### config.mk
export PLATFORM = asap7
export DESIGN_NAME = instruction_memory_loader
export DESIGN_NICKNAME = d
export VERILOG_FILES = /design/src/rtl/instruction_memory_loader.sv
export SDC_FILE = /design/constraint.sdc
export NUM_CORES = 1
export LEC_CHECK = 0
export ABC_CLOCK_PERIOD_IN_PS = 450
export BUFFER_PORTS_ARGS = -buffer_cell BUFx4_ASAP7_75t_R
export CORE_ASPECT_RATIO = 0.75
export CORE_MARGIN = 1
export CORE_UTILIZATION = 30
export CORNER = BC
export CTS_BUF_LIST = BUFx4_ASAP7_75t_R
export CTS_CLUSTER_DIAMETER = 40
export CTS_CLUSTER_SIZE = 14
export DETAILED_ROUTE_END_ITERATION = 12
export SETUP_SLACK_MARGIN = 20.0
export SLEW_MARGIN = 25
export SYNTH_ARGS = -nofsm -noshare
export SYNTH_HDL_FRONTEND = slang
export SYNTH_SLANG_ARGS = --single-unit
### constraint.sdc
# times in ps, capacitances in fF
create_clock -name clk -period 450 [get_ports clk]
set_input_delay 90 -clock clk [delete_from_list [all_inputs] [get_ports clk]]
set_output_delay 90 -clock clk [all_outputs]
set_load 2 [all_outputs]
### src/rtl/instruction_memory_loader.sv
// Streams 32-bit instruction words into a byte-wide instruction memory as four
// big-endian byte writes per word, holding off fetch via busy while active.
module instruction_memory_loader #(
    parameter int unsigned MAX_WORDS = 64
) (
    input  logic        clk,
    input  logic        reset,
    input  logic        start,
    input  logic [7:0]  start_addr,
    input  logic [6:0]  word_count,
    input  logic        in_valid,
    input  logic [31:0] in_word,
    output logic        in_ready,
    output logic        mem_we,
    output logic [7:0]  mem_addr,
    output logic [7:0]  mem_wdata,
    output logic        busy,
    output logic        done,
    output logic        overflow
);

    typedef enum logic [1:0] {
        IDLE,
        ACCEPT,
        WRITE,
        DONE
    } state_t;

    localparam logic [6:0] MAX_COUNT = 7'(MAX_WORDS);

    state_t      state, state_next;
    logic [7:0]  base, base_next;
    logic [6:0]  remaining, remaining_next;
    logic [6:0]  clamped_count;
    logic [6:0]  remaining_dec;
    logic [31:0] word_reg, word_next;
    logic [1:0]  idx, idx_next;
    logic        overflow_next;
    logic [7:0]  byte_next;

    always_comb begin
        clamped_count = (word_count > MAX_COUNT) ? MAX_COUNT : word_count;
        remaining_dec = remaining - 7'd1;
    end

    always_comb begin
        state_next     = state;
        base_next      = base;
        remaining_next = remaining;
        word_next      = word_reg;
        idx_next       = idx;
        overflow_next  = overflow;

        case (state)
            IDLE: begin
                if (start) begin
                    base_next      = {start_addr[7:2], 2'b00};
                    remaining_next = clamped_count;
                    overflow_next  = 1'b0;
                    state_next     = (clamped_count == 7'd0) ? DONE : ACCEPT;
                end
            end
            ACCEPT: begin
                if (in_valid) begin
                    word_next  = in_word;
                    idx_next   = 2'd0;
                    state_next = WRITE;
                end
            end
            WRITE: begin
                if (idx == 2'd3) begin
                    base_next      = base + 8'd4;
                    remaining_next = remaining_dec;
                    // Wrap only counts as overflow if more words still follow.
                    if (base == 8'hFC && remaining_dec != 7'd0) begin
                        overflow_next = 1'b1;
                    end
                    state_next = (remaining_dec == 7'd0) ? DONE : ACCEPT;
                end else begin
                    idx_next = idx + 2'd1;
                end
            end
            DONE: begin
                state_next = IDLE;
            end
            default: begin
                state_next = IDLE;
            end
        endcase
    end

    always_comb begin
        byte_next = '0;
        case (idx_next)
            2'd0: byte_next = word_next[31:24];
            2'd1: byte_next = word_next[23:16];
            2'd2: byte_next = word_next[15:8];
            2'd3: byte_next = word_next[7:0];
            default: byte_next = '0;
        endcase
    end

    always_comb begin
        in_ready = (state == ACCEPT);
        busy     = (state != IDLE);
        done     = (state == DONE);
    end

    // Write port is registered from next-state values so it lines up with WRITE.
    always_ff @(posedge clk) begin
        if (reset) begin
            state     <= IDLE;
            base      <= '0;
            remaining <= '0;
            word_reg  <= '0;
            idx       <= '0;
            overflow  <= 1'b0;
            mem_we    <= 1'b0;
            mem_addr  <= '0;
            mem_wdata <= '0;
        end else begin
            state     <= state_next;
            base      <= base_next;
            remaining <= remaining_next;
            word_reg  <= word_next;
            idx       <= idx_next;
            overflow  <= overflow_next;
            mem_we    <= (state_next == WRITE);
            mem_addr  <= base_next + {6'b000000, idx_next};
            mem_wdata <= byte_next;
        end
    end

endmodule

==> key figures, run 1 <==
STA
  – Max Fclk: 3020 MHz
  – Crit path time final: 331 ps
  – Tcrit/Tclk final: 73.6%
  – Final setup TNS: 0 ps
  – Number of hold violations in the final report: 0
  – Min Hold Slack: 40.1 ps
  – Setup violators final: 0
  – Clock skew: 2.96 ps
  – Slew Limit Headroom: 54.5%
  – RSZ-0062 raised after global routing: false
  – Final slew viol count: 0
  – Worst-Margin Slew: 145 ps

Hold path
  – Hold wc startpoint: overflow
  – Hold Path Class: reg -> reg

Synth
  – Synth top cells by count: DFFHQNx1, NOR2x1, INVx1
  – Simple-gate share of the synthesized area: 26.9%
  – Compound-gate portion of the synthesized area: 23.5%
  – Adder-cell share of the synthesized area: 0.405%
  – Largest family of logic cells by synthesized area: simple AND/OR/NAND/NOR gates
  – Most frequent cell after synthesis: DFFHQNx1
  – Sequential-to-total area share from yosys stat: 39.9%
  – Yosys reg bits: 69
  – Main synth FF type: DFFHQNx1
  – Post-synth top area share: 39.9%
  – Most area-hungry cell type in the Yosys netlist: DFFHQNx1
  – Cell count after synthesis: 387
  – Syn_nets: 439
  – Mapped Area: 50.4 sq um
  – Synth unique cells: 40
  – Mean Syn Cell Area: 0.130 sq um
  – Synth Warn #: 1
  – Synth async-reset ratio: 0%
  – Xor and xnor area share after synthesis: 2.23%
  – Synth top area cells: DFFHQNx1, NOR2x1, AO21x1, NAND2x1, AND2x2

Layout
  – Max reg flops: 32
  – Fillcell total: 819
  – Diode count: 0
  – Register Area: 20.1 sq um
  – Area of the multi-input gates: 26.7 sq um
  – Fraction of final layout cells sized beyond drive strength 1: 40.4%
  – Layout area overhead: 18.7%
  – # nets final: 500

Clocking
  – CTS tree: done
  – CTS max path bufs: 2
  – H-Tree Depth: 3
  – Clk Latency, worst-skew pair: 48 ps
  – Clock sink count: 69
  – Post-CTS setup buffers: 0
  – Post-CTS Resized: 0
  – # hold bufs at CTS: 0
  – CTS buffer count: 9
  – Clock-pin slew on the worst setup and hold paths: 18 ps
  – CTS root buf: BUFx4

Routing
  – Routed M2 length: 480 um
  – Avg WL per Cell: 1.93 um
  – Routed wire length: 1030 um
  – DR vias/cell: 6.59
  – WL M4: 93 um
  – DRC viols: 0
  – Vias: 3,528
  – DR WL M3: 411 um
  – Detailed Routing Iterations Pass 1: 4
  – Drt initial violations: 73
  – Antenna-violating nets left: 0

Power
  – Cell Pwr Density: 8880 nW/um^2
  – Sw Pwr: 0.155 mW
  – Switching Fraction: 29.2%
  – Leakage: 36.8 nW
  – Maximum VDD drop: 2.34 mV
  – Flop pwr share: 49.2%
  – Comb pwr share: 22.6%
  – P_int: 0.376 mW
  – Clk pwr share: 28.2%

Setup path
  – CP dominant cell by count: AND2x2
  – CP Capture Type: register
  – Critical path's slowest cell: DFFHQNx1
  – Critical R2R Capture: mem_addr[7]
  – Slowest stage delay, CP: 42 ps
  – Critical path peak fanout: 17
  – CP endpoint: mem_addr[7]
  – Critical Path Source Type: register
  – Reg2reg setup slack: 119 ps
  – Reg2Reg Depth: 10
  – Critical path type: reg -> reg
  – Top cell family by delay on the critical path: simple AND/OR/NAND/NOR gates
  – WP data arrival: 371 ps
  – Critical Path RT: 490 ps
  – Critical Path Start: state[1]
  – Reg-to-reg critical path startpoint: state[1]
  – Crit path depth: 10
  – CP bufs+invs: 1
  – Cell Chain, Critical Path: BUFx3 -> NAND3x1 -> AND2x2 -> AND2x2 -> FAx1 -> OR5x1 -> OA211x2 -> AOI211x1 -> AND5x1 -> AO21x2

Placed design
  – DPL Wire Length: 745 um
  – Port bufs: 69
  – Final weighted congestion in routability-driven placement: 0.517

Global routing
  – Largest net degree at the start of global routing: 66
  – First-pass GRT wire length: 1640 um
  – Tot GR Track Use: 5.81%
  – Grt ovf: 0
  – Vias in the first global route: 3,316

Die
  – Die W: 17.0 um
  – Die height: 13.2 um
  – Core footprint: 165 sq um
  – Rows: 41
  – Die Area: 224 sq um
  – Number of placed I/O pins: 72
  – Starting density of the core: 30.5%

Run status
  – Status: finished clean

Run
  – Max cap viols: 0
## cells by family (layout without fill, tap and decap cells)
kind of cell             count (synthesis)  after routing
flip-flops                              69             69
buffers and inverters                   61            127
adder cells (fa/ha/maj)                  1              1
AND/OR/NAND/NOR                        145            145
XOR/XNOR                                 7              7
AO/OA/AOI/OAI                          104            104
## stage by stage
stage	area [sq um]	cells	setup WS [ps]	total power, mW	util (%)
finish	59.8	535	119	0.532	36.3
global route	59.8	535	104	0.549	36.3
CTS	59.8	535	119	0.536	36.3
detailed placement	58.3	519	81.7	0.390	35.4
global placement	58.3	519	83.5	0.390	35.4
floorplan	50.4	387	79.6	0.359	-
## power groups by stage
stage               clock, mW  combinational [mW]  sequential, mW
finish                  0.150               0.120           0.262
global route            0.161               0.126           0.262
CTS                     0.154               0.121           0.262
detailed placement          0               0.120           0.270
global placement            0               0.120           0.270
floorplan                   0              0.0904           0.268
## worst min path at each step
stage / to / slack, ps / cells past startpoint
floorplan: overflow / 38 / 1
global placement: overflow / 40 / 1
detailed placement: overflow / 40 / 1
CTS: overflow / 40 / 1
global route: overflow / 42 / 1
finish: overflow / 40 / 1
## routing by layer
layer / track usage (%) / share of wire, % / vias up
M7: 0 / 0 / -
M6: 0 / 0 / 0
M3: 8.98 / 40 / 155
M5: 2.08 / 4.4 / 0
M4: 3.36 / 9.0 / 52
M2: 14.7 / 47 / 1878
M1: - / - / 1443
## area by class of cell
type	instances	share of cell area, %
sequential	69	33.6
multi-input combinational	257	44.7
clock inverter	6	0.804
clock buffer	10	1.71
inverter	38	2.83
timing repair buffer	73	12.4
tap	82	4.00
## cells in the final DEF (no fill, tap or decap), types with 2 or more instances in the layout
master and instances:
BUFx4 79, DFFHQNx1 69, NOR2x1 45, INVx1 36, AO21x1 33, NAND2x1 31
AND2x2 29, OA21x2 22, OA211x2 14, AOI21x1 12, OA222x2 10, AND3x1 8
OR3x1 8, XNOR2x2 6, INVx2 4, OR4x1 4, AND4x1 4, BUFx3 4
NAND3x1 3, NOR3x1 3, OR4x2 3, INVx4 3, AO221x1 2, OR5x1 2
AO32x1 2
Power figures use the tool's default switching activity.
==> inputs of run 2 (changes only) <==
Settings changed: ABC_AREA set to 1, ABC_CLOCK_PERIOD_IN_PS 450 to 298.
Clock period 450 ps to 298 ps, I/O delays scaled along.
==> run 2 against run 1 <==
Sequential share of layout area is 2.5 points lower. Count of clock-buffer cells in the layout up 1. Hold slack worse by 3.6 ps. Core utilization up 0.53 points. Critical path depth is 1 higher. Setup slack lost 88 ps. Maximum frequency up 24%. Final cell count up 13%. Final area grew 8.1%. Flip-flop and latch count did not move. Area after synthesis rose by 8.3%. Synthesized cell count is 15% higher. Critical path type unchanged. Highest routed layer unchanged.
==> key figures, run 2 <==
Run status
  – Status: finished clean

Layout
  – # nets final: 568
  – Layout area overhead: 18.5%
  – Max reg flops: 32
  – Register Area: 20.1 sq um
  – Area of the multi-input gates: 29.8 sq um
  – Post-layout util: 36.8%
  – Most common cell after layout, fill and taps aside: NOR2x1
  – Diode count: 0
  – Fillcell total: 872
  – Commonest cells after routing, fill and taps aside: NOR2x1, BUFx4, DFFHQNx1
  – Fraction of final layout cells sized beyond drive strength 1: 28.4%

Setup path
  – CP Capture Type: register
  – Cell Chain, Critical Path: BUFx3 -> NAND2x2 -> NOR2x2 -> INVx4 -> AND3x1 -> FAx1 -> INVx1 -> OAI21x1 -> NOR2x1 -> NAND3x1 -> AOI21x1
  – Critical path's slowest cell: DFFHQNx2
  – WP data arrival: 301 ps
  – Critical path peak fanout: 6
  – CP bufs+invs: 3
  – Slowest stage delay, CP: 57 ps
  – Critical Path Source Type: register
  – Critical path type: reg -> reg
  – Critical Path RT: 332 ps
  – Top cell family by delay on the critical path: simple AND/OR/NAND/NOR gates

Synth
  – Sequential-to-total area share from yosys stat: 36.9%
  – Adder-cell share of the synthesized area: 0.374%
  – Synth Warn #: 1
  – Compound-gate portion of the synthesized area: 23.2%
  – Synth top cells by count: NOR2x1, DFFHQNx1, INVx1
  – Synth async-reset ratio: 0%
  – Mapped Area: 54.6 sq um
  – Synth top area cells: DFFHQNx1, NOR2x1, AO21x1, NAND2x1, OAI21x1
  – Xor and xnor area share after synthesis: 0.294%
  – Yosys reg bits: 69
  – Most area-hungry cell type in the Yosys netlist: DFFHQNx1
  – Most frequent cell after synthesis: NOR2x1
  – Syn_nets: 498
  – Largest family of logic cells by synthesized area: simple AND/OR/NAND/NOR gates
  – Post-synth top area share: 36.9%
  – Cell count after synthesis: 446
  – Simple-gate share of the synthesized area: 30.7%
  – Main synth FF type: DFFHQNx1
  – Mean Syn Cell Area: 0.122 sq um
  – Synth unique cells: 36

Routing
  – Routed M2 length: 514 um
  – WL M4: 98 um
  – Antenna-violating nets left: 0
  – DR vias/cell: 6.15
  – Vias: 3,718
  – Drt initial violations: 66
  – Routed wire length: 1090 um
  – Detailed Routing Iterations Pass 1: 3
  – DRC viols: 0
  – DR WL M3: 430 um
  – Avg WL per Cell: 1.80 um

STA
  – Final setup TNS: 0 ps
  – Min Hold Slack: 36.5 ps
  – Final slew viol count: 0
  – Clock skew: 2.44 ps
  – Slew Limit Headroom: 64.0%
  – RSZ-0062 raised after global routing: false
  – Max Fclk: 3740 MHz
  – Worst-Margin Slew: 115 ps
  – Crit path time final: 267 ps
  – Tcrit/Tclk final: 89.7%
  – Setup violators final: 0
  – Number of hold violations in the final report: 0

Die
  – Starting density of the core: 31.1%
  – Core footprint: 176 sq um
  – Die W: 17.6 um
  – Rows: 42
  – Die height: 13.7 um
  – Number of placed I/O pins: 72
  – Die Area: 240 sq um

Clocking
  – H-Tree Depth: 3
  – Clock sink count: 69
  – CTS buffer count: 9
  – CTS tree: done
  – CTS root buf: BUFx4
  – Clock-pin slew on the worst setup and hold paths: 17 ps
  – CTS max path bufs: 2
  – Clk Latency, worst-skew pair: 46 ps
  – # hold bufs at CTS: 0

Hold path
  – Hold Path Class: in -> reg

Power
  – Cell Pwr Density: 12,700 nW/um^2
  – Leakage: 38.3 nW
  – Maximum VDD drop: 3.58 mV

Placed design
  – DPL Wire Length: 838 um
  – Final weighted congestion in routability-driven placement: 0.521
  – Port bufs: 69

Global routing
  – Grt ovf: 0
  – Largest net degree at the start of global routing: 50
  – Tot GR Track Use: 5.68%
  – First-pass GRT wire length: 1760 um
  – Vias in the first global route: 3,646

Run
  – Max cap viols: 0
run 2: cell types whose count changed in the layout (fill, tap and decap cells not counted), sizes merged, moves of 13 or more:
cell / change
NAND2: +13
OA211: -13
OAI21: +22
INV: +18
NOR2: +55
AND2: -16
run 2: tightest hold or removal path, cell delays in order:
cell      delay, ps
BUFx4            16
AOI211x1         11
AOI211x1          8
run 2: stage by stage:
step	area (sq um)	std cells	worst slack (ps)	total power, mW
CTS	64.6	605	24.4	0.826
global placement	63.2	589	21.2	0.612
finish	64.7	605	30.7	0.820
global route	64.7	605	21.3	0.846
floorplan	54.6	446	24.4	0.562
detailed placement	63.2	589	18.3	0.613
run 2: timing repair:
action	4_1_cts	5_1_grt
gates resized for setup	0	2
setup endpoints to repair	0	4
setup buffers	0	0
run 2: cell type report:
class	count	share of cell area [%]
Timing Repair Buffer	80	12.5
Multi-Input combinational cell	299	46.1
Clock inverter	5	0.518
Inverter	57	4.26
Sequential cell	69	31.2
Clock buffer	11	1.74
Tap cell	84	3.79
run 2: cell families (layout without fill, tap and decap cells):
kind of cell,Yosys count,count (layout)
AO/OA/AOI/OAI,118,118
XOR/XNOR,1,1
adder cells (fa/ha/maj),1,1
buffers and inverters,78,153
flip-flops,69,69
AND/OR/NAND/NOR,179,179
run 2: path summary, 6_finish.rpt:
path,from,end,slack (ps),cells after the start
setup / recovery,state[0],mem_addr[7],31,11
setup reg to reg,state[0],mem_addr[7],31,11
hold reg to reg,overflow,overflow,39,1
hold / removal,word_count[3],remaining[3],36,3
run 2: power breakdown:
group,internal (mW),switching (mW)
clock,0.0946,0.126
sequential,0.381,0.0144
combinational,0.0900,0.114
run 2: per-layer routing:
layer	part of all wire, %	GRT usage (%)	vias to the layer above
M7	0	0	-
M6	0	0	0
M5	4.0	1.85	0
M4	9.0	2.53	44
M3	40	8.88	161
M2	47	15.0	1949
M1	-	-	1564
==> inputs of run 3 (changes only) <==
Settings changed: ABC_CLOCK_PERIOD_IN_PS 298 to 280.
Clock period 298 ps to 280 ps, I/O delays scaled along.
==> run 3 against run 2 <==
Total power increased by 6.9%. Combinational power up 9.8%. Sequential power is 6.1% higher. Global-route usage increased by 0.095 points. Critical endpoint is now mem_addr[6]. Maximum frequency up 7.1%. Highest routed layer unchanged. Final cell count rose by 1.2%.
==> key figures, run 3 (synthesis gave the netlist of run 2 again) <==
Run status
  – Status: finished clean

Clocking
  – # hold bufs at CTS: 0
  – Clock sink count: 69
  – H-Tree Depth: 3
  – Clk Latency, worst-skew pair: 47 ps
  – CTS max path bufs: 2
  – CTS tree: done
  – CTS root buf: BUFx4
  – CTS buffer count: 9
  – Clock-pin slew on the worst setup and hold paths: 16 ps

Power
  – Switching Fraction: 30.3%
  – Flop pwr share: 47.9%
  – Final total power: 0.877 mW
  – Cell Pwr Density: 13,400 nW/um^2
  – P_int: 0.611 mW
  – Maximum VDD drop: 4.75 mV
  – Sw Pwr: 0.266 mW
  – Comb pwr share: 25.6%
  – Clk pwr share: 26.5%
  – Leakage: 39.4 nW

Setup path
  – WP data arrival: 289 ps
  – Critical Path Source Type: register
  – CP bufs+invs: 3
  – CP Capture Type: register
  – Critical path peak fanout: 4
  – Cell Chain, Critical Path: BUFx6f -> INVx8 -> AND3x2 -> OA21x2 -> NOR2x2 -> AND3x2 -> FAx1 -> INVx1 -> OAI21x1 -> NOR2x1 -> AO21x1 -> NOR2x2
  – Critical path's slowest cell: DFFHQNx2
  – Critical path type: reg -> reg
  – Top cell family by delay on the critical path: simple AND/OR/NAND/NOR gates
  – Critical Path RT: 320 ps
  – Slowest stage delay, CP: 45 ps

Global routing
  – Vias in the first global route: 3,679
  – First-pass GRT wire length: 1780 um
  – Grt ovf: 0
  – Tot GR Track Use: 5.78%
  – Largest net degree at the start of global routing: 49

STA
  – Final setup TNS: 0 ps
  – Clock skew: 3.03 ps
  – Setup violators final: 0
  – Max Fclk: 4010 MHz
  – Tcrit/Tclk final: 89.1%
  – Number of hold violations in the final report: 0
  – Crit path time final: 250 ps
  – Slew Limit Headroom: 73.7%
  – RSZ-0062 raised after global routing: false
  – Worst-Margin Slew: 84.2 ps
  – Final slew viol count: 0

Die
  – Core footprint: 176 sq um
  – Die Area: 240 sq um
  – Number of placed I/O pins: 72
  – Die W: 17.6 um
  – Rows: 42
  – Starting density of the core: 31.1%
  – Die height: 13.7 um

Routing
  – WL M4: 106 um
  – DRC viols: 0
  – Avg WL per Cell: 1.81 um
  – Routed wire length: 1110 um
  – DR WL M3: 448 um
  – Vias: 3,781
  – DR vias/cell: 6.18
  – DR top layer: M5
  – Antenna-violating nets left: 0
  – Detailed Routing Iterations Pass 1: 2
  – Routed M2 length: 516 um
  – Drt initial violations: 43

Layout
  – # nets final: 576
  – Non-Filler Instances: 612
  – Most common cell after layout, fill and taps aside: NOR2x1
  – Fraction of final layout cells sized beyond drive strength 1: 29.7%
  – Commonest cells after routing, fill and taps aside: NOR2x1, BUFx4, DFFHQNx1
  – Layout area overhead: 20.0%
  – Max reg flops: 32
  – Diode count: 0

Hold path
  – Hold Path Class: in -> reg

Placed design
  – Placed instance count: 589
  – Port bufs: 69
  – DPL Wire Length: 856 um
  – Final weighted congestion in routability-driven placement: 0.516

Run
  – Max cap viols: 0
==> run 3: cell types whose count changed in the layout (fill, tap and decap cells not counted) <==
cell    delta
AND3x1     -1
INVx3      -1
BUFx3      +6
INVx4      -1
AND3x2     +1
NOR2x1     -1
BUFx6f     +2
NOR2x2     +1
BUFx4      +1
==> run 3: final cells by class <==
class                      instances  area [sq um]
fill                             867           110
multi-input combinational        299          29.9
sequential                        69          20.1
timing repair buffer              88          8.88
inverter                          57          2.76
tap                               84          2.45
clock buffer                      12          1.22
clock inverter                     3         0.175
==> run 3: power groups by stage <==
| stage | logic, mW | clock network [mW] | registers [mW] |
|---|---|---|---|
| after floorplan | 0.169 | 0 | 0.429 |
| after global placement | 0.218 | 0 | 0.433 |
| after detailed placement | 0.219 | 0 | 0.433 |
| after CTS | 0.221 | 0.239 | 0.420 |
| after global routing | 0.236 | 0.249 | 0.421 |
| final | 0.224 | 0.232 | 0.420 |
==> run 3: worst paths after layout <==
check | from | to | slack, ps | cells after the start
min | reset | remaining[4] | 33 | 2
max | state[0] | mem_addr[6] | 30 | 12
max reg2reg | state[0] | mem_addr[6] | 30 | 12
min reg2reg | overflow | overflow | 39 | 1
==> run 3: what timing repair did <==
| item | CTS | global route |
|---|---|---|
| setup buffers | 1 | 7 |
| pin swaps | 0 | 2 |
| gates resized for setup | 1 | 1 |
| endpoints found under the setup margin | 5 | 4 |
| cloned | 0 | 0 |
==> run 3: metal layers <==
metal  up-vias  global-route usage [%]
M7           -                       0
M6           0                       0
M5           0                    1.37
M4          41                    2.88
M3         187                    9.46
M2        1974                    14.9
M1        1579                       -
==> run 3: through the flow <==
stage	setup slack [ps]	hold WS, ps	instance area (sq um)	utilization [%]
floorplan	15.0	35.3	54.6	-
global placement	9.99	38.8	63.3	36.0
detailed placement	6.30	39.2	63.3	36.0
CTS	23.6	31.8	64.8	36.9
global route	20.1	31.9	65.5	37.3
finish	30.4	33.1	65.5	37.3
